## src/rtl/mem_arbiter.sv

```systemverilog
// Two-requester bus arbiter: CPU has priority, DMA is forced in after a run of
// contended CPU grants. Each grant drives the bus for ACCESS_CYCLES, then acks.
module mem_arbiter #(
    parameter int ACCESS_CYCLES = 2,
    parameter int MAX_CPU_BURST = 4
) (
    input  logic        i_clk,
    input  logic        i_reset,

    input  logic        i_CPU_req,
    input  logic [18:0] i_CPU_addr,
    input  logic [15:0] i_CPU_write,
    input  logic        i_CPU_we,
    input  logic        i_CPU_be,
    output logic [15:0] o_CPU_read,
    output logic        o_CPU_ack,

    input  logic        i_DMA_req,
    input  logic [18:0] i_DMA_addr,
    input  logic [15:0] i_DMA_write,
    input  logic        i_DMA_we,
    input  logic        i_DMA_be,
    output logic [15:0] o_DMA_read,
    output logic        o_DMA_ack,

    output logic [18:0] o_BUS_addr,
    output logic [15:0] o_BUS_write,
    output logic        o_BUS_we,
    output logic        o_BUS_re,
    output logic        o_BUS_be,
    input  logic [15:0] i_BUS_read,

    output logic        o_busy
);

    localparam int CNT_W    = (ACCESS_CYCLES > 1) ? $clog2(ACCESS_CYCLES) : 1;
    localparam int STREAK_W = $clog2(MAX_CPU_BURST + 1);
    localparam logic [CNT_W-1:0]    CNT_LOAD   = CNT_W'(ACCESS_CYCLES - 1);
    localparam logic [STREAK_W-1:0] STREAK_MAX = STREAK_W'(MAX_CPU_BURST);

    typedef enum logic [1:0] {
        S_IDLE   = 2'd0,
        S_ACCESS = 2'd1,
        S_DONE   = 2'd2
    } state_t;

    typedef enum logic {
        OWN_CPU = 1'b0,
        OWN_DMA = 1'b1
    } owner_t;

    state_t              state_q,    state_d;
    owner_t              owner_q,    owner_d;
    logic [CNT_W-1:0]    cnt_q,      cnt_d;
    logic [STREAK_W-1:0] streak_q,   streak_d;
    logic [18:0]         addr_q,     addr_d;
    logic [15:0]         wdata_q,    wdata_d;
    logic                we_q,       we_d;
    logic                be_q,       be_d;
    logic [15:0]         cpu_read_q, cpu_read_d;
    logic [15:0]         dma_read_q, dma_read_d;

    logic dma_wins;

    // DMA only beats a pending CPU request once the CPU has used up its burst.
    assign dma_wins = i_DMA_req && (!i_CPU_req || (streak_q == STREAK_MAX));

    always_ff @(posedge i_clk) begin
        if (i_reset) begin
            state_q    <= S_IDLE;
            owner_q    <= OWN_CPU;
            cnt_q      <= '0;
            streak_q   <= '0;
            addr_q     <= '0;
            wdata_q    <= '0;
            we_q       <= 1'b0;
            be_q       <= 1'b0;
            cpu_read_q <= '0;
            dma_read_q <= '0;
        end else begin
            state_q    <= state_d;
            owner_q    <= owner_d;
            cnt_q      <= cnt_d;
            streak_q   <= streak_d;
            addr_q     <= addr_d;
            wdata_q    <= wdata_d;
            we_q       <= we_d;
            be_q       <= be_d;
            cpu_read_q <= cpu_read_d;
            dma_read_q <= dma_read_d;
        end
    end

    always_comb begin
        state_d    = state_q;
        owner_d    = owner_q;
        cnt_d      = cnt_q;
        streak_d   = streak_q;
        addr_d     = addr_q;
        wdata_d    = wdata_q;
        we_d       = we_q;
        be_d       = be_q;
        cpu_read_d = cpu_read_q;
        dma_read_d = dma_read_q;

        unique case (state_q)
            S_IDLE: begin
                if (dma_wins) begin
                    owner_d  = OWN_DMA;
                    addr_d   = i_DMA_addr;
                    wdata_d  = i_DMA_write;
                    we_d     = i_DMA_we;
                    be_d     = i_DMA_be;
                    cnt_d    = CNT_LOAD;
                    streak_d = '0;
                    state_d  = S_ACCESS;
                end else if (i_CPU_req) begin
                    owner_d  = OWN_CPU;
                    addr_d   = i_CPU_addr;
                    wdata_d  = i_CPU_write;
                    we_d     = i_CPU_we;
                    be_d     = i_CPU_be;
                    cnt_d    = CNT_LOAD;
                    state_d  = S_ACCESS;
                    // Streak only grows while DMA is actually being held off.
                    if (!i_DMA_req) begin
                        streak_d = '0;
                    end else if (streak_q != STREAK_MAX) begin
                        streak_d = streak_q + STREAK_W'(1);
                    end
                end
            end
            S_ACCESS: begin
                if (cnt_q == '0) begin
                    if (!we_q) begin
                        if (owner_q == OWN_DMA) begin
                            dma_read_d = i_BUS_read;
                        end else begin
                            cpu_read_d = i_BUS_read;
                        end
                    end
                    state_d = S_DONE;
                end else begin
                    cnt_d = cnt_q - CNT_W'(1);
                end
            end
            S_DONE: begin
                state_d = S_IDLE;
            end
            default: begin
                state_d = S_IDLE;
            end
        endcase
    end

    always_comb begin
        o_BUS_addr  = '0;
        o_BUS_write = '0;
        o_BUS_we    = 1'b0;
        o_BUS_re    = 1'b0;
        o_BUS_be    = 1'b0;
        if (state_q == S_ACCESS) begin
            o_BUS_addr  = addr_q;
            o_BUS_write = wdata_q;
            o_BUS_we    = we_q;
            o_BUS_re    = !we_q;
            o_BUS_be    = be_q;
        end
    end

    assign o_CPU_ack  = (state_q == S_DONE) && (owner_q == OWN_CPU);
    assign o_DMA_ack  = (state_q == S_DONE) && (owner_q == OWN_DMA);
    assign o_CPU_read = cpu_read_q;
    assign o_DMA_read = dma_read_q;
    assign o_busy     = (state_q != S_IDLE);

endmodule
```

## config.mk

```make
export PLATFORM = asap7
export DESIGN_NAME = mem_arbiter
export DESIGN_NICKNAME = d
export VERILOG_FILES = /design/src/rtl/mem_arbiter.sv
export SDC_FILE = /design/constraint.sdc
export NUM_CORES = 1
export LEC_CHECK = 0
export BUFFER_PORTS_ARGS = -buffer_cell BUFx2_ASAP7_75t_R
export CELL_PAD_IN_SITES_DETAIL_PLACEMENT = 1
export CELL_PAD_IN_SITES_GLOBAL_PLACEMENT = 2
export CORE_MARGIN = 1
export CORE_UTILIZATION = 27
export CORNER = TC
export DETAILED_ROUTE_END_ITERATION = 16
export PLACE_DENSITY_LB_ADDON = 0.08
export SLEW_MARGIN = 15
export SYNTH_ARGS = -nofsm -noshare
export SYNTH_HDL_FRONTEND = slang
export SYNTH_SLANG_ARGS = --single-unit
```

## constraint.sdc

```tcl
# times in ps, capacitances in fF
create_clock -name i_clk -period 240 [get_ports i_clk]
set_input_delay 24 -clock i_clk [delete_from_list [all_inputs] [get_ports i_clk]]
set_output_delay 24 -clock i_clk [all_outputs]
set_load 0.5 [all_outputs]
```

## asap7_excerpts/config.mk

```make
# From asap7/config.mk (excerpt)
# A value set with ?= is a default, which the design's own settings replace.
export DONT_USE_CELLS          = *x1p*_ASAP7* *xp*_ASAP7*
export DONT_USE_CELLS          += SDF* ICG*
export PLACE_DENSITY ?= 0.60
export MIN_ROUTING_LAYER       ?= M2
export MIN_CLK_ROUTING_LAYER   ?= M4
export MAX_ROUTING_LAYER       ?= M7
```

## asap7_excerpts/tech.lef

```lef
# From asap7/lef/asap7_tech_1x_201209.lef (excerpt)
LAYER M1
  TYPE ROUTING ;
  DIRECTION VERTICAL ;
  PITCH 0.036 ;
  WIDTH 0.018 ;
END M1
LAYER M2
  TYPE ROUTING ;
  DIRECTION HORIZONTAL ;
  WIDTH 0.018 ;
  PITCH 0.045 0.036 ;
END M2
LAYER M3
  TYPE ROUTING ;
  DIRECTION VERTICAL ;
  PITCH 0.036 ;
  WIDTH 0.018 ;
END M3
LAYER M4
  TYPE ROUTING ;
  DIRECTION HORIZONTAL ;
  PITCH 0.048 ;
  WIDTH 0.024 ;
END M4
LAYER M5
  TYPE ROUTING ;
  DIRECTION VERTICAL ;
  PITCH 0.048 ;
  WIDTH 0.024 ;
END M5
LAYER M6
  TYPE ROUTING ;
  DIRECTION HORIZONTAL ;
  PITCH 0.064 ;
  WIDTH 0.032 ;
END M6
LAYER M7
  TYPE ROUTING ;
  DIRECTION VERTICAL ;
  PITCH 0.064 ;
  WIDTH 0.032 ;
  TYPE ROUTING ;
  DIRECTION VERTICAL ;
END M7
# From asap7/lef/asap7sc7p5t_28_R_1x_220121a.lef (excerpt)
SITE asap7sc7p5t
  CLASS CORE ;
  SIZE 0.054 BY 0.270 ;
END asap7sc7p5t
```

## asap7_excerpts/setRC.tcl

```tcl
# From asap7/setRC.tcl (excerpt)
# Resistance in kohm and capacitance in fF, per um of wire. Final timing uses extracted values instead.
set_layer_rc -layer M2 -resistance 4.62311E-02 -capacitance 1.84542E-01
set_layer_rc -layer M3 -resistance 3.63251E-02 -capacitance 1.53955E-01
set_layer_rc -layer M4 -resistance 2.03083E-02 -capacitance 1.89434E-01
set_layer_rc -layer M5 -resistance 1.93005E-02 -capacitance 1.71593E-01
set_layer_rc -layer M6 -resistance 1.18619E-02 -capacitance 1.76146E-01
set_layer_rc -layer M7 -resistance 1.25311E-02 -capacitance 1.47030E-01
set_wire_rc -signal -resistance 3.23151E-02 -capacitance 1.73323E-01
set_wire_rc -clock -resistance 5.13971E-02 -capacitance 1.44549E-01
```

## asap7_excerpts/cells.lib

```liberty
/* An excerpt, not the whole library; the values are those that the flow read. Cells: for some kinds
   of gate, the type with the most total area after synthesis of the first run. It also covers part
   of the worst setup path after layout of the first run. Some of that path's arcs have their delay
   table, with only the index points near the path's slews and loads. All files have the units and
   conditions of the first. Other cells, attributes and tables are omitted. */
/* asap7/lib/NLDM/asap7sc7p5t_INVBUF_RVT_TT_nldm_220122.lib.gz */
library (asap7sc7p5t_INVBUF_RVT_TT_nldm_211120) {
  delay_model : table_lookup;
  capacitive_load_unit (1,ff);
  leakage_power_unit : "1pW";
  time_unit : "1ps";
  voltage_unit : "1V";
  input_threshold_pct_fall : 50;
  input_threshold_pct_rise : 50;
  nom_temperature : 25;
  nom_voltage : 0.7;
  output_threshold_pct_fall : 50;
  output_threshold_pct_rise : 50;
  slew_lower_threshold_pct_fall : 10;
  slew_lower_threshold_pct_rise : 10;
  slew_upper_threshold_pct_fall : 90;
  slew_upper_threshold_pct_rise : 90;
  operating_conditions (PVT_0P7V_25C) {
    process : 1;
    temperature : 25;
    voltage : 0.7;
  }
  lu_table_template (delay_template_7x7_x1) {
    variable_1 : input_net_transition;
    variable_2 : total_output_net_capacitance;
  }
  cell (BUFx2_ASAP7_75t_R) {
    area : 0.0729;
    pin (Y) {
      direction : output;
      function : "A";
      max_capacitance : 92.16;
      timing () {
        related_pin : "A";
        timing_sense : positive_unate;
        timing_type : combinational;
        cell_fall (delay_template_7x7_x1) {
          index_1 ("5, 10, 20, 40");
          index_2 ("1.44, 2.88");
          values ( \
            "18.469, 21.5177", \
            "20.1543, 23.2247", \
            "23.8343, 26.8191", \
            "30.2713, 33.4216" \
          );
        }
      }
    }
    pin (A) {
      direction : input;
      capacitance : 0.534279;
      rise_capacitance : 0.534279;
      fall_capacitance : 0.53423;
    }
  }
  cell (BUFx6f_ASAP7_75t_R) {
    area : 0.1458;
    pin (Y) {
      direction : output;
      function : "A";
      max_capacitance : 184.32;
      timing () {
        related_pin : "A";
        timing_sense : positive_unate;
        timing_type : combinational;
        cell_rise (delay_template_7x7_x1) {
          index_1 ("10, 20, 40, 80");
          index_2 ("2.88, 5.76, 11.52");
          values ( \
            "16.4199, 18.8364, 23.095", \
            "19.7255, 22.1322, 26.3731", \
            "24.7103, 27.1907, 31.4782", \
            "31.5073, 34.1041, 38.4662" \
          );
        }
        cell_fall (delay_template_7x7_x1) {
          index_1 ("10, 20, 40");
          index_2 ("2.88, 5.76");
          values ( \
            "17.6858, 19.9362", \
            "21.2604, 23.4789", \
            "27.2737, 29.6023" \
          );
        }
      }
    }
    pin (A) {
      direction : input;
      capacitance : 1.20287;
      rise_capacitance : 1.20169;
      fall_capacitance : 1.20287;
    }
  }
}
/* asap7/lib/NLDM/asap7sc7p5t_OA_RVT_TT_nldm_211120.lib.gz */
library (asap7sc7p5t_OA_RVT_TT_nldm_211120) {
  cell (OA211x2_ASAP7_75t_R) {
    area : 0.11664;
    leakage_power () {
      value : 158.446;
    }
    pin (Y) {
      direction : output;
      function : "(A1 * B * C) + (A2 * B * C)";
      max_capacitance : 92.16;
    }
    pin (A1) {
      direction : input;
      capacitance : 0.488092;
      rise_capacitance : 0.483123;
      fall_capacitance : 0.488092;
    }
    pin (A2) {
      direction : input;
      capacitance : 0.516908;
      rise_capacitance : 0.516651;
      fall_capacitance : 0.516908;
    }
    pin (B) {
      direction : input;
      capacitance : 0.393812;
      rise_capacitance : 0.393812;
      fall_capacitance : 0.387549;
    }
    pin (C) {
      direction : input;
      capacitance : 0.404454;
      rise_capacitance : 0.404454;
      fall_capacitance : 0.395856;
    }
  }
}
/* asap7/lib/NLDM/asap7sc7p5t_SEQ_RVT_TT_nldm_220123.lib */
library (asap7sc7p5t_SEQ_RVT_TT_nldm_220123) {
  lu_table_template (delay_template_7x7) {
    variable_1 : input_net_transition;
    variable_2 : total_output_net_capacitance;
  }
  cell (DFFHQNx1_ASAP7_75t_R) {
    area : 0.2916;
    leakage_power () {
      value : 229.737;
    }
    pin (QN) {
      direction : output;
      function : "IQN";
      max_capacitance : 46.08;
    }
    pin (CLK) {
      direction : input;
      capacitance : 0.474736;
      rise_capacitance : 0.474467;
      fall_capacitance : 0.474736;
    }
    pin (D) {
      direction : input;
      capacitance : 0.558822;
      rise_capacitance : 0.558822;
      fall_capacitance : 0.555706;
    }
    ff (IQN,IQNN) {
      clocked_on : "CLK";
      next_state : "!D";
    }
  }
  cell (DFFHQNx2_ASAP7_75t_R) {
    area : 0.30618;
    pin (QN) {
      direction : output;
      function : "IQN";
      max_capacitance : 92.16;
      timing () {
        related_pin : "CLK";
        timing_sense : non_unate;
        timing_type : rising_edge;
        cell_fall (delay_template_7x7) {
          index_1 ("20, 40");
          index_2 ("1.44, 2.88, 5.76");
          values ( \
            "62.0202, 68.0518, 77.445", \
            "67.6857, 73.7106, 83.1076" \
          );
        }
      }
    }
    pin (CLK) {
      direction : input;
      capacitance : 0.474859;
      rise_capacitance : 0.474859;
      fall_capacitance : 0.474516;
    }
    pin (D) {
      direction : input;
      capacitance : 0.559029;
      rise_capacitance : 0.559029;
      fall_capacitance : 0.555874;
    }
    ff (IQN,IQNN) {
      clocked_on : "CLK";
      next_state : "!D";
    }
  }
}
/* asap7/lib/NLDM/asap7sc7p5t_SIMPLE_RVT_TT_nldm_211120.lib.gz */
library (asap7sc7p5t_SIMPLE_RVT_TT_nldm_211120) {
  lu_table_template (delay_template_7x7_x1) {
    variable_1 : input_net_transition;
    variable_2 : total_output_net_capacitance;
  }
  cell (NAND2x1_ASAP7_75t_R) {
    area : 0.08748;
    leakage_power () {
      value : 91.2355;
    }
    pin (Y) {
      direction : output;
      function : "(!A) + (!B)";
      max_capacitance : 46.08;
    }
    pin (A) {
      direction : input;
      capacitance : 0.990183;
      rise_capacitance : 0.990183;
      fall_capacitance : 0.953971;
    }
    pin (B) {
      direction : input;
      capacitance : 0.990331;
      rise_capacitance : 0.988843;
      fall_capacitance : 0.990331;
    }
  }
  cell (NAND2x2_ASAP7_75t_R) {
    area : 0.1458;
    pin (Y) {
      direction : output;
      function : "(!A) + (!B)";
      max_capacitance : 92.16;
      timing () {
        related_pin : "B";
        timing_sense : negative_unate;
        timing_type : combinational;
        cell_rise (delay_template_7x7_x1) {
          index_1 ("5, 10, 20");
          index_2 ("2.88, 5.76");
          values ( \
            "11.6375, 17.5814", \
            "13.3457, 19.2224", \
            "16.9193, 22.8014" \
          );
        }
      }
    }
    pin (A) {
      direction : input;
      capacitance : 1.92205;
      rise_capacitance : 1.92205;
      fall_capacitance : 1.84754;
    }
    pin (B) {
      direction : input;
      capacitance : 2.03952;
      rise_capacitance : 2.03814;
      fall_capacitance : 2.03952;
    }
  }
  cell (NOR2x1_ASAP7_75t_R) {
    area : 0.08748;
    leakage_power () {
      value : 82.0628;
    }
    pin (Y) {
      direction : output;
      function : "(!A * !B)";
      max_capacitance : 46.08;
      timing () {
        related_pin : "B";
        timing_sense : negative_unate;
        timing_type : combinational;
        cell_fall (delay_template_7x7_x1) {
          index_1 ("5, 10, 20, 40");
          index_2 ("0.72, 1.44");
          values ( \
            "7.43746, 9.9339", \
            "9.06089, 11.5417", \
            "11.6821, 14.8341", \
            "15.2783, 19.5744" \
          );
        }
      }
    }
    pin (A) {
      direction : input;
      capacitance : 1.00136;
      rise_capacitance : 0.963743;
      fall_capacitance : 1.00136;
    }
    pin (B) {
      direction : input;
      capacitance : 1.01718;
      rise_capacitance : 1.01718;
      fall_capacitance : 1.01471;
    }
  }
}
```

# Cells and area after synthesis of the first run, for the excerpt's cell types
# synth_cell_usage
cell,n,area_um2
DFFHQNx1,76,22.162
OA211x2,71,8.281
NOR2x1,75,6.561
NAND2x1,69,6.036
BUFx6f,8,1.166
BUFx2,14,1.021
NAND2x2,1,0.146
other types (14),160,10.920
total,474,56.293

# Worst setup path after layout of the first run, arc by arc
# With extracted wires. A load is pins plus wire; the timer also models wire resistance, so a delay can differ from the table's value at that load.
# layout_launch
path_kind,register -> output
launch_clock_arrival_ps,63.0
# layout_path_arcs
cell,pins,edge_in_out,input_wire_delay_ps,in_slew_ps,fanout,load_cap_fF,cell_delay_ps,out_arrival_ps
DFFHQNx2,CLK to QN,rise to fall,0.0,24.4,2,2.21,66.4,129.4
BUFx6f,A to Y,fall to fall,0.2,27.2,2,2.84,23.3,153.0
NAND2x2,B to Y,fall to rise,0.2,8.4,3,3.24,13.4,166.6
BUFx6f,A to Y,rise to rise,0.2,21.8,4,9.41,24.6,191.4
BUFx6f,A to Y,rise to rise,1.7,20.0,4,5.71,21.8,214.9
NOR2x1,B to Y,rise to fall,0.8,13.3,1,0.93,10.7,226.3
BUFx2,A to Y,fall to fall,0.1,16.9,1,0.72,21.2,247.7
# layout_capture
t_arrival_ps,247.7
required_ps,216.0
slack_ps,-31.7

==> results.sh, run 1 <==
export IMPL_num_rows=53
export IMPL_layout_drive_gt1_share_pct=52.2
export IMPL_crit_buf_inv=4
export IMPL_dp_hpwl_um=1070
export IMPL_final_hold_viol_count=0
export IMPL_async_reset_ff_share_pct=0
export IMPL_critPathMostFrequentCell="BUFx6f"
export IMPL_clockPowerShare_pct=28.6
export IMPL_multi_input_area_um2=28.3
export IMPL_synth_xor_xnor_area_share_pct=0
export IMPL_fin_ws_ps=-31.7
export IMPL_ir_drop_mv=3.25
export IMPL_drt_first_pass_iters=4
export IMPL_ys_seq_area_share_pct=39.4
export IMPL_yosys_warnings=1
export IMPL_start_kind="flop"
export IMPL_endpoint_kind="primary output"
export IMPL_maxCapViolations=0
export IMPL_post_place_cells=728
export IMPL_grt_max_degree=36
export IMPL_die_w_um=16.4
export IMPL_drt_wl_total_um=1580
export IMPL_dieArea_um2=270
export IMPL_cpMaxStageDelayCell="DFFHQNx2"
export IMPL_syn2layout_area_growth_pct=44.1
export IMPL_synth_common_cells="INVx1 (79), DFFHQNx1 (76), NOR2x1 (75)"
export IMPL_cts_buffer_depth=2
export IMPL_tns_ps=-2034
export IMPL_worst_endpoint_arrival_ps=248
export IMPL_wl_m2_um=620
export IMPL_p_int_uw=797
export IMPL_drc_errors=0
export IMPL_first_iter_violations=103
export IMPL_cts_tree="done"
export IMPL_p_leak_uw=0.0776
export IMPL_violations="setup timing"
export IMPL_status="finished with violations"
export IMPL_grt_usage_pct=6.71
export IMPL_worstPathRequired_ps=216
export IMPL_syn_area_um2=56.3
export IMPL_synthAdderAreaFrac_pct=0
export IMPL_instances_no_fill=792
export IMPL_fmax_ghz=3.68
export IMPL_holdCritPathClass="in2reg"
export IMPL_vias=4712
export IMPL_die_h_um=16.4
export IMPL_synth_simple_area_share_pct=25.4
export IMPL_finalHoldWorstSlack_ps=3.64
export IMPL_synth_nets=568
export IMPL_ys_types=21
export IMPL_synth_top_area_share_pct=39.4
export IMPL_grt_pass1_wl_um=2300
export IMPL_setup_violations_final=110
export IMPL_netlist_top_cells_area="DFFHQNx1 (39%), OA211x2 (15%), NOR2x1 (12%)"
export IMPL_grt_ovfl_total=0
export IMPL_crit_path_max_fanout=4
export IMPL_ioPinCount=167
export IMPL_fin_crit_ps=272
export IMPL_gp_congestion=0.529
export IMPL_finalClockSkew_ps=3.97
export IMPL_fillers=1336
export IMPL_core_area_um2=206
export IMPL_h_tree_depth=3
export IMPL_syn_avg_cell_area_um2=0.119
export IMPL_viasPerCell=5.95
export IMPL_comb_power_share_pct=30.3
export IMPL_final_nets=775
export IMPL_worstMarginPinSlew_ps=78.6
export IMPL_cp_cell_sequence="BUFx6f -> NAND2x2 -> BUFx6f -> BUFx6f -> NOR2x1 -> BUFx2"
export IMPL_report_final_slew_viol_count=0
export IMPL_first_global_vias=4724
export IMPL_pwr_share_seq_pct=41.2
export IMPL_rsz0062_at_grt="true"
export IMPL_synth_compound_area_share_pct=22.6
export IMPL_power_per_cell_area_nw_per_um2=13700
export IMPL_critical_path_top_delay_family="buffers and inverters"
export IMPL_ys_ff_latch=76
export IMPL_swShare_pct=28.3
export IMPL_dr_wl_m4_um=153
export IMPL_wl_per_cell_um=2.00
export IMPL_portBuffers=166
export IMPL_crit_type="reg2out"
export IMPL_cts_buffers_inserted=9
export IMPL_synth_top_area_cell="DFFHQNx1"
export IMPL_start_util_pct=27.4
export IMPL_max_stage_delay_ps=66
export IMPL_m3_wirelength_um=709
export IMPL_max_slew_margin_rel_pct=75.4
export IMPL_power_switching_uw=314
export IMPL_period_share_pct=113
export IMPL_synthCells=474
export IMPL_root_buffer="BUFx4"
export IMPL_post_route_util_pct=39.5
export IMPL_numClockSinks=76
export IMPL_ant_nets=0
export IMPL_diodes=0
export IMPL_synth_comb_area_leader="simple AND/OR/NAND/NOR gates"
export IMPL_rrSetupSlack_ps=-29
export IMPL_clk_latency_ps=64
export IMPL_seq_area_um2=22.2
export IMPL_synth_most_common_cell="INVx1"
export IMPL_synth_ff_type="DFFHQNx1"
export IMPL_clk_pin_slew_worst_paths_ps=27
-- power groups by stage --
stage | registers [uW] | clock network (uW) | logic (uW)
detailed placement | 470 | 0 | 248
global placement | 470 | 0 | 247
CTS | 454 | 324 | 277
global route | 460 | 336 | 354
floorplan | 467 | 0 | 185
finish | 457 | 317 | 336
-- per-stage QoR --
stage	setup slack, ps	instance area [um^2]	total power, uW
after global placement	7.36	70.2	717
after global routing	-44.4	81.1	1150
final	-31.7	81.1	1110
after floorplan	-0.305	56.4	652
after CTS	-33.5	76.0	1060
after detailed placement	4.60	70.2	718
-- registers in the layout, summed over array words and instances, names as in the netlist --
name,cells
addr_q,19
o_CPU_read,16
o_DMA_read,16
wdata_q,16
streak_q,3
state_q,2
be_q,1
cnt_q,1
owner_q,1
we_q,1
-- tightest hold or removal path, stage by stage --
cell	delay, ps
BUFx2	13
BUFx2	18
NOR2x1	8
AO21x1	19
-- cell type report --
class / count / area share (%)
multi-input combinational: 281 / 34.9
timing repair buffer: 233 / 26.7
tap: 106 / 3.81
clock buffer: 14 / 2.57
inverter: 80 / 4.40
clock inverter: 2 / 0.252
sequential: 76 / 27.4
-- per-layer routing --
metal | part of all wire (%) | global-route usage (%) | vias up
M3 | 45 | 12.2 | 241
M4 | 9.7 | 3.25 | 92
M7 | 0 | 0 | -
M6 | 0 | 0 | 0
M5 | 6.2 | 3.20 | 0
M1 | - | - | 1940
M2 | 39 | 14.5 | 2439
-- path summary, 6_finish.rpt --
kind / end / startpoint / cells after the start
setup reg to reg: wdata_q[13] / state_q[1] / 9
setup / recovery: o_BUS_addr[6] / state_q[1] / 6
hold reg to reg: state_q[1] / cnt_q / 1
hold / removal: streak_q[2] / i_reset / 4
-- placed cells by master, fill, tap and decap left out, drive strengths merged --
cell type,netlist,final
OR3,1,1
OA21,6,6
OR5,2,2
AO21,41,41
AND5,1,1
OA211,71,71
NAND2,70,70
BUF,37,247
AND2,2,2
AND4,3,3
INV,80,82
AND3,7,7
AO32,2,2
NOR2,75,75
DFFHQN,76,76
-- repair_timing --
item / in CTS / in global routing
hold buffers: 19 / 0
pin swaps: 1 / 30
endpoints found under the hold margin: 34 / 0
resized for setup: 40 / 71
cloned: 5 / 10
setup endpoints to repair: 39 / 109
setup buffers: 5 / 9
-- logic make-up after synthesis --
logic type / after synthesis
flip-flops: 76
buffers and inverters: 117
AND/OR/NAND/NOR: 161
AO/OA/AOI/OAI: 120
(Power assumes the default switching activity.)
==> inputs of run 2 (changes only) <==
Settings changed: CORE_UTILIZATION 27 to 30.
Clock period 240 ps to 290 ps, I/O delays scaled along.
==> results.sh, run 2 (same netlist as run 1, synthesis figures left out) <==
export IMPL_status="finished clean"
export IMPL_rsz0062_at_grt="false"
export IMPL_gp_congestion=0.515
export IMPL_maxCapViolations=0
export IMPL_report_final_slew_viol_count=0
export IMPL_root_buffer="BUFx4"
export IMPL_endpoint_kind="primary output"
export IMPL_grt_usage_pct=6.84
export IMPL_grt_ovfl_total=0
export IMPL_rrSetupSlack_ps=33
export IMPL_start_util_pct=30.5
export IMPL_grt_max_degree=58
export IMPL_portBuffers=166
export IMPL_hp_start="i_CPU_we"
export IMPL_setup_violations_final=0
export IMPL_core_area_um2=184
export IMPL_timing_rr_end="o_CPU_read[0]"
export IMPL_rr_worst_depth=5
export IMPL_clk_pin_slew_worst_paths_ps=24
export IMPL_die_h_um=15.7
export IMPL_largest_register_ffs=19
export IMPL_final_nets=739
export IMPL_ant_nets=0
export IMPL_fmax_ghz=3.64
export IMPL_crit_type="reg2out"
export IMPL_drt_wl_total_um=1390
export IMPL_seq_area_um2=22.2
export IMPL_whs_endpoint="we_q"
export IMPL_drc_errors=0
export IMPL_die_w_um=15.7
export IMPL_clk_latency_ps=64
export IMPL_cts_buffer_depth=2
export IMPL_final_hold_viol_count=0
export IMPL_largest_register="addr_q"
export IMPL_p_leak_uw=0.0631
export IMPL_vias=4426
export IMPL_most_common_layout_cells="BUFx2 (183), INVx1 (77), NOR2x1 (75), DFFHQNx1 (74), OA211x2 (71)"
export IMPL_viasPerCell=5.91
export IMPL_worst_endpoint_arrival_ps=246
export IMPL_ir_drop_mv=2.49
export IMPL_worstMarginPinSlew_ps=116
export IMPL_wl_per_cell_um=1.85
export IMPL_power_per_cell_area_nw_per_um2=11100
export IMPL_multi_input_area_um2=27.1
export IMPL_fillers=1236
export IMPL_m3_wirelength_um=603
export IMPL_fin_crit_ps=275
export IMPL_dr_wl_m4_um=124
export IMPL_first_global_vias=4602
export IMPL_tns_ps=0
export IMPL_syn2layout_area_growth_pct=29.0
export IMPL_r2r_start="state_q[0]"
export IMPL_crit_path_max_fanout=11
export IMPL_cts_buffers_inserted=9
export IMPL_first_iter_violations=75
export IMPL_holdCritPathClass="in2reg"
export IMPL_cts_tree="done"
export IMPL_max_slew_margin_rel_pct=63.8
export IMPL_numClockSinks=76
export IMPL_finalClockSkew_ps=3.55
export IMPL_layout_cells_most_common="BUFx2"
export IMPL_start_kind="flop"
export IMPL_num_rows=50
export IMPL_wl_m2_um=551
export IMPL_period_share_pct=94.8
export IMPL_h_tree_depth=3
export IMPL_ioPinCount=167
export IMPL_diodes=0
export IMPL_drt_first_pass_iters=4
export IMPL_dieArea_um2=246
export IMPL_min_path_cells=4
export IMPL_layout_drive_gt1_share_pct=46.2
export IMPL_worstPathRequired_ps=261
export IMPL_grt_pass1_wl_um=2160
export IMPL_finalHoldWorstSlack_ps=5.97
export IMPL_dp_hpwl_um=1020
==> run 2: layout make-up <==
cell class	count	area share, %
timing repair buffer	197	20.7
clock buffer	11	2.15
inverter	80	4.88
multi-input combinational	281	37.3
clock inverter	4	0.482
tap	100	4.01
sequential	76	30.6
==> run 2: timing repair <==
item,4_1_cts,5_1_grt
endpoints found under the hold margin,33,0
hold buffers,17,0
setup buffers,2,0
setup endpoints to repair,36,35
gates resized for setup,4,5
gates cloned,0,1
==> run 2: critical path, cell delays in order (launching register included) <==
cell      delay (ps)
DFFHQNx2          63
BUFx3             28
NAND2x2           20
BUFx4f            34
NOR2x1            14
BUFx2             21
==> run 2: power by group <==
part           total (uW)  internal, uW  switching, uW
clock                 228           112            116
combinational         206           111           94.1
sequential            376           353           23.0
total                 809           576            234
==> run 2: stage by stage <==
| step | instances | power [uW] | instance area [um^2] | setup slack, ps | utilization (%) |
|---|---|---|---|---|---|
| 2_1_floorplan | 474 | 538 | 56.3 | 45.5 | - |
| 3_3_place_gp | 714 | 587 | 69.0 | 34.0 | 37.4 |
| 3_5_place_dp | 714 | 588 | 69.0 | 30.5 | 37.4 |
| 4_1_cts | 748 | 817 | 72.4 | 3.65 | 39.3 |
| 5_1_grt | 749 | 840 | 72.6 | 2.15 | 39.4 |
| 6_report | 749 | 809 | 72.6 | 15.2 | 39.4 |
==> run 2: worst max-delay path by stage <==
stage	start	end	slack, ps	cells after the start
after detailed placement	state_q[1]	o_DMA_read[2]	31	5
final	state_q[1]	o_BUS_addr[1]	15	5
after global routing	state_q[1]	o_BUS_addr[12]	2	5
after floorplan	state_q[1]	o_CPU_read[12]	45	7
after CTS	state_q[1]	o_BUS_write[3]	4	5
after global placement	state_q[0]	o_BUS_write[0]	34	5
==> run 2: metal layers <==
layer	up-vias	share of wire, %	global-route usage (%)
M1	1867	-	-
M7	-	0	0
M5	0	7.9	3.87
M3	223	43	12.6
M2	2237	40	14.2
M4	99	8.9	3.01
M6	0	0	0
==> inputs of run 3 (changes only) <==
Settings changed: ABC_CLOCK_PERIOD_IN_PS from default to 330, CELL_PAD_IN_SITES_DETAIL_PLACEMENT 1 to 2, CORE_UTILIZATION 30 to 32.
Clock period 290 ps to 330 ps, I/O delays scaled along.
==> results.sh, run 3 (same netlist as run 1, synthesis figures left out) <==
export IMPL_grt_ovfl_total=0
export IMPL_cts_tree="done"
export IMPL_p_total_uw=711
export IMPL_crit_path_max_fanout=37
export IMPL_p_leak_uw=0.0624
export IMPL_start_util_pct=32.8
export IMPL_clk_latency_ps=63
export IMPL_die_w_um=15.3
export IMPL_drt_first_pass_iters=4
export IMPL_first_iter_violations=77
export IMPL_clk_pin_slew_worst_paths_ps=24
export IMPL_die_h_um=15.3
export IMPL_core_area_um2=171
export IMPL_worstMarginPinSlew_ps=98.3
export IMPL_setup_violations_final=0
export IMPL_status="finished clean"
export IMPL_numClockSinks=76
export IMPL_root_buffer="BUFx4"
export IMPL_ant_nets=0
export IMPL_viasPerCell=6.10
export IMPL_fmax_ghz=3.23
export IMPL_grt_pass1_wl_um=2260
export IMPL_dp_slack_ps=49.9
export IMPL_final_area_um2=72.2
export IMPL_grt_max_degree=77
export IMPL_worst_endpoint_arrival_ps=276
export IMPL_wl_m2_um=549
export IMPL_drt_wl_total_um=1440
export IMPL_most_common_layout_cells="BUFx2 (183), INVx1 (78), NOR2x1 (75), DFFHQNx1 (74), OA211x2 (71)"
export IMPL_rsz0062_at_grt="false"
export IMPL_place_area_um2=68.8
export IMPL_report_final_slew_viol_count=0
export IMPL_h_tree_depth=3
export IMPL_fin_ws_ps=20.8
export IMPL_drc_errors=0
export IMPL_dieArea_um2=233
export IMPL_wl_per_cell_um=1.94
export IMPL_period_share_pct=93.7
export IMPL_largest_register_ffs=19
export IMPL_maxCapViolations=0
export IMPL_ioPinCount=167
export IMPL_m3_wirelength_um=638
export IMPL_cts_buffer_depth=2
export IMPL_fin_crit_ps=309
export IMPL_power_per_cell_area_nw_per_um2=9860
export IMPL_grt_usage_pct=7.62
export IMPL_final_nets=736
export IMPL_dr_wl_m4_um=140
export IMPL_start_kind="flop"
export IMPL_first_global_vias=4832
export IMPL_max_slew_margin_rel_pct=69.3
export IMPL_cts_buffers_inserted=9
export IMPL_endpoint_kind="primary output"
export IMPL_worstPathRequired_ps=297
export IMPL_cp_cell_sequence="NAND2x1 -> BUFx8 -> NOR2x1 -> BUFx2"
export IMPL_tns_ps=0
export IMPL_syn2layout_area_growth_pct=28.2
export IMPL_rrSetupSlack_ps=57
export IMPL_crit_type="reg2out"
export IMPL_holdCritPathClass="in2reg"
export IMPL_finalClockSkew_ps=3.81
export IMPL_num_rows=48
export IMPL_vias=4529
export IMPL_final_hold_viol_count=0
export IMPL_cpMaxStageDelayCell="DFFHQNx2"
export IMPL_ir_drop_mv=2.50
export IMPL_portBuffers=166
export IMPL_dp_hpwl_um=1070
export IMPL_max_stage_delay_ps=87
export IMPL_largest_register="addr_q"
export IMPL_layout_cells_most_common="BUFx2"
export IMPL_layout_drive_gt1_share_pct=45.7
export IMPL_diodes=0
export IMPL_gp_congestion=0.543
[run 3: changes by cell type in the layout (fill, tap and decap cells not counted)]
cell / previous run / this run
BUFx10: 3 / 2
BUFx3: 8 / 6
BUFx4f: 1 / 2
BUFx8: 0 / 1
INVx1: 77 / 78
INVx2: 3 / 2
INVx5: 2 / 0
NAND2x1: 68 / 69
NAND2x2: 2 / 1
[run 3: metal layers]
metal / vias up / part of all wire, % / track usage [%]
M1: 1861 / - / -
M3: 252 / 44 / 14.7
M6: 0 / 0 / 0
M7: - / 0 / 0
M2: 2321 / 38 / 15.2
M4: 95 / 9.7 / 3.62
M5: 0 / 7.5 / 3.99
[run 3: power breakdown]
part / total (uW) / switching, uW / internal (uW)
combinational: 177 / 81.6 / 95.6
clock: 203 / 97.8 / 105
sequential: 331 / 20.9 / 310
[run 3: timing repair]
action                     CTS  global route
setup buffers                0             1
hold buffers                17             0
setup endpoints to repair   36            36
hold endpoints to repair    32             0
gates resized for setup      1             2
[run 3: final timing paths]
path          startpoint        endpoint  cells after the start
max           state_q[1]  o_BUS_write[0]                      4
min             i_CPU_we            we_q                      4
max reg2reg  streak_q[1]       addr_q[3]                      5
min reg2reg        cnt_q      state_q[1]                      1
[run 3: stage by stage]
stage | utilization (%) | hold slack [ps] | instances
finish | 42.1 | 9.83 | 742
global route | 42.1 | 6.76 | 742
CTS | 42.0 | 7.11 | 741
detailed placement | 40.1 | 56.9 | 709
global placement | 40.1 | 56.7 | 709
floorplan | - | 46.2 | 474
[run 3: layout make-up]
class / instances / area (um^2)
inverters: 80 / 3.53
well taps: 96 / 2.80
repair buffers: 194 / 14.7
clock inverters: 2 / 0.146
clock buffers: 13 / 1.79
fillers: 1178 / 99.3
flip-flops and latches: 76 / 22.2
multi-input cells: 281 / 27.0
[run 3: critical path, delay by kind of cell, from the launching register on]
family / cells / cell delay [ps]
buffers and inverters: 2 / 71
AND/OR/NAND/NOR: 2 / 49
flip-flops: 1 / 87
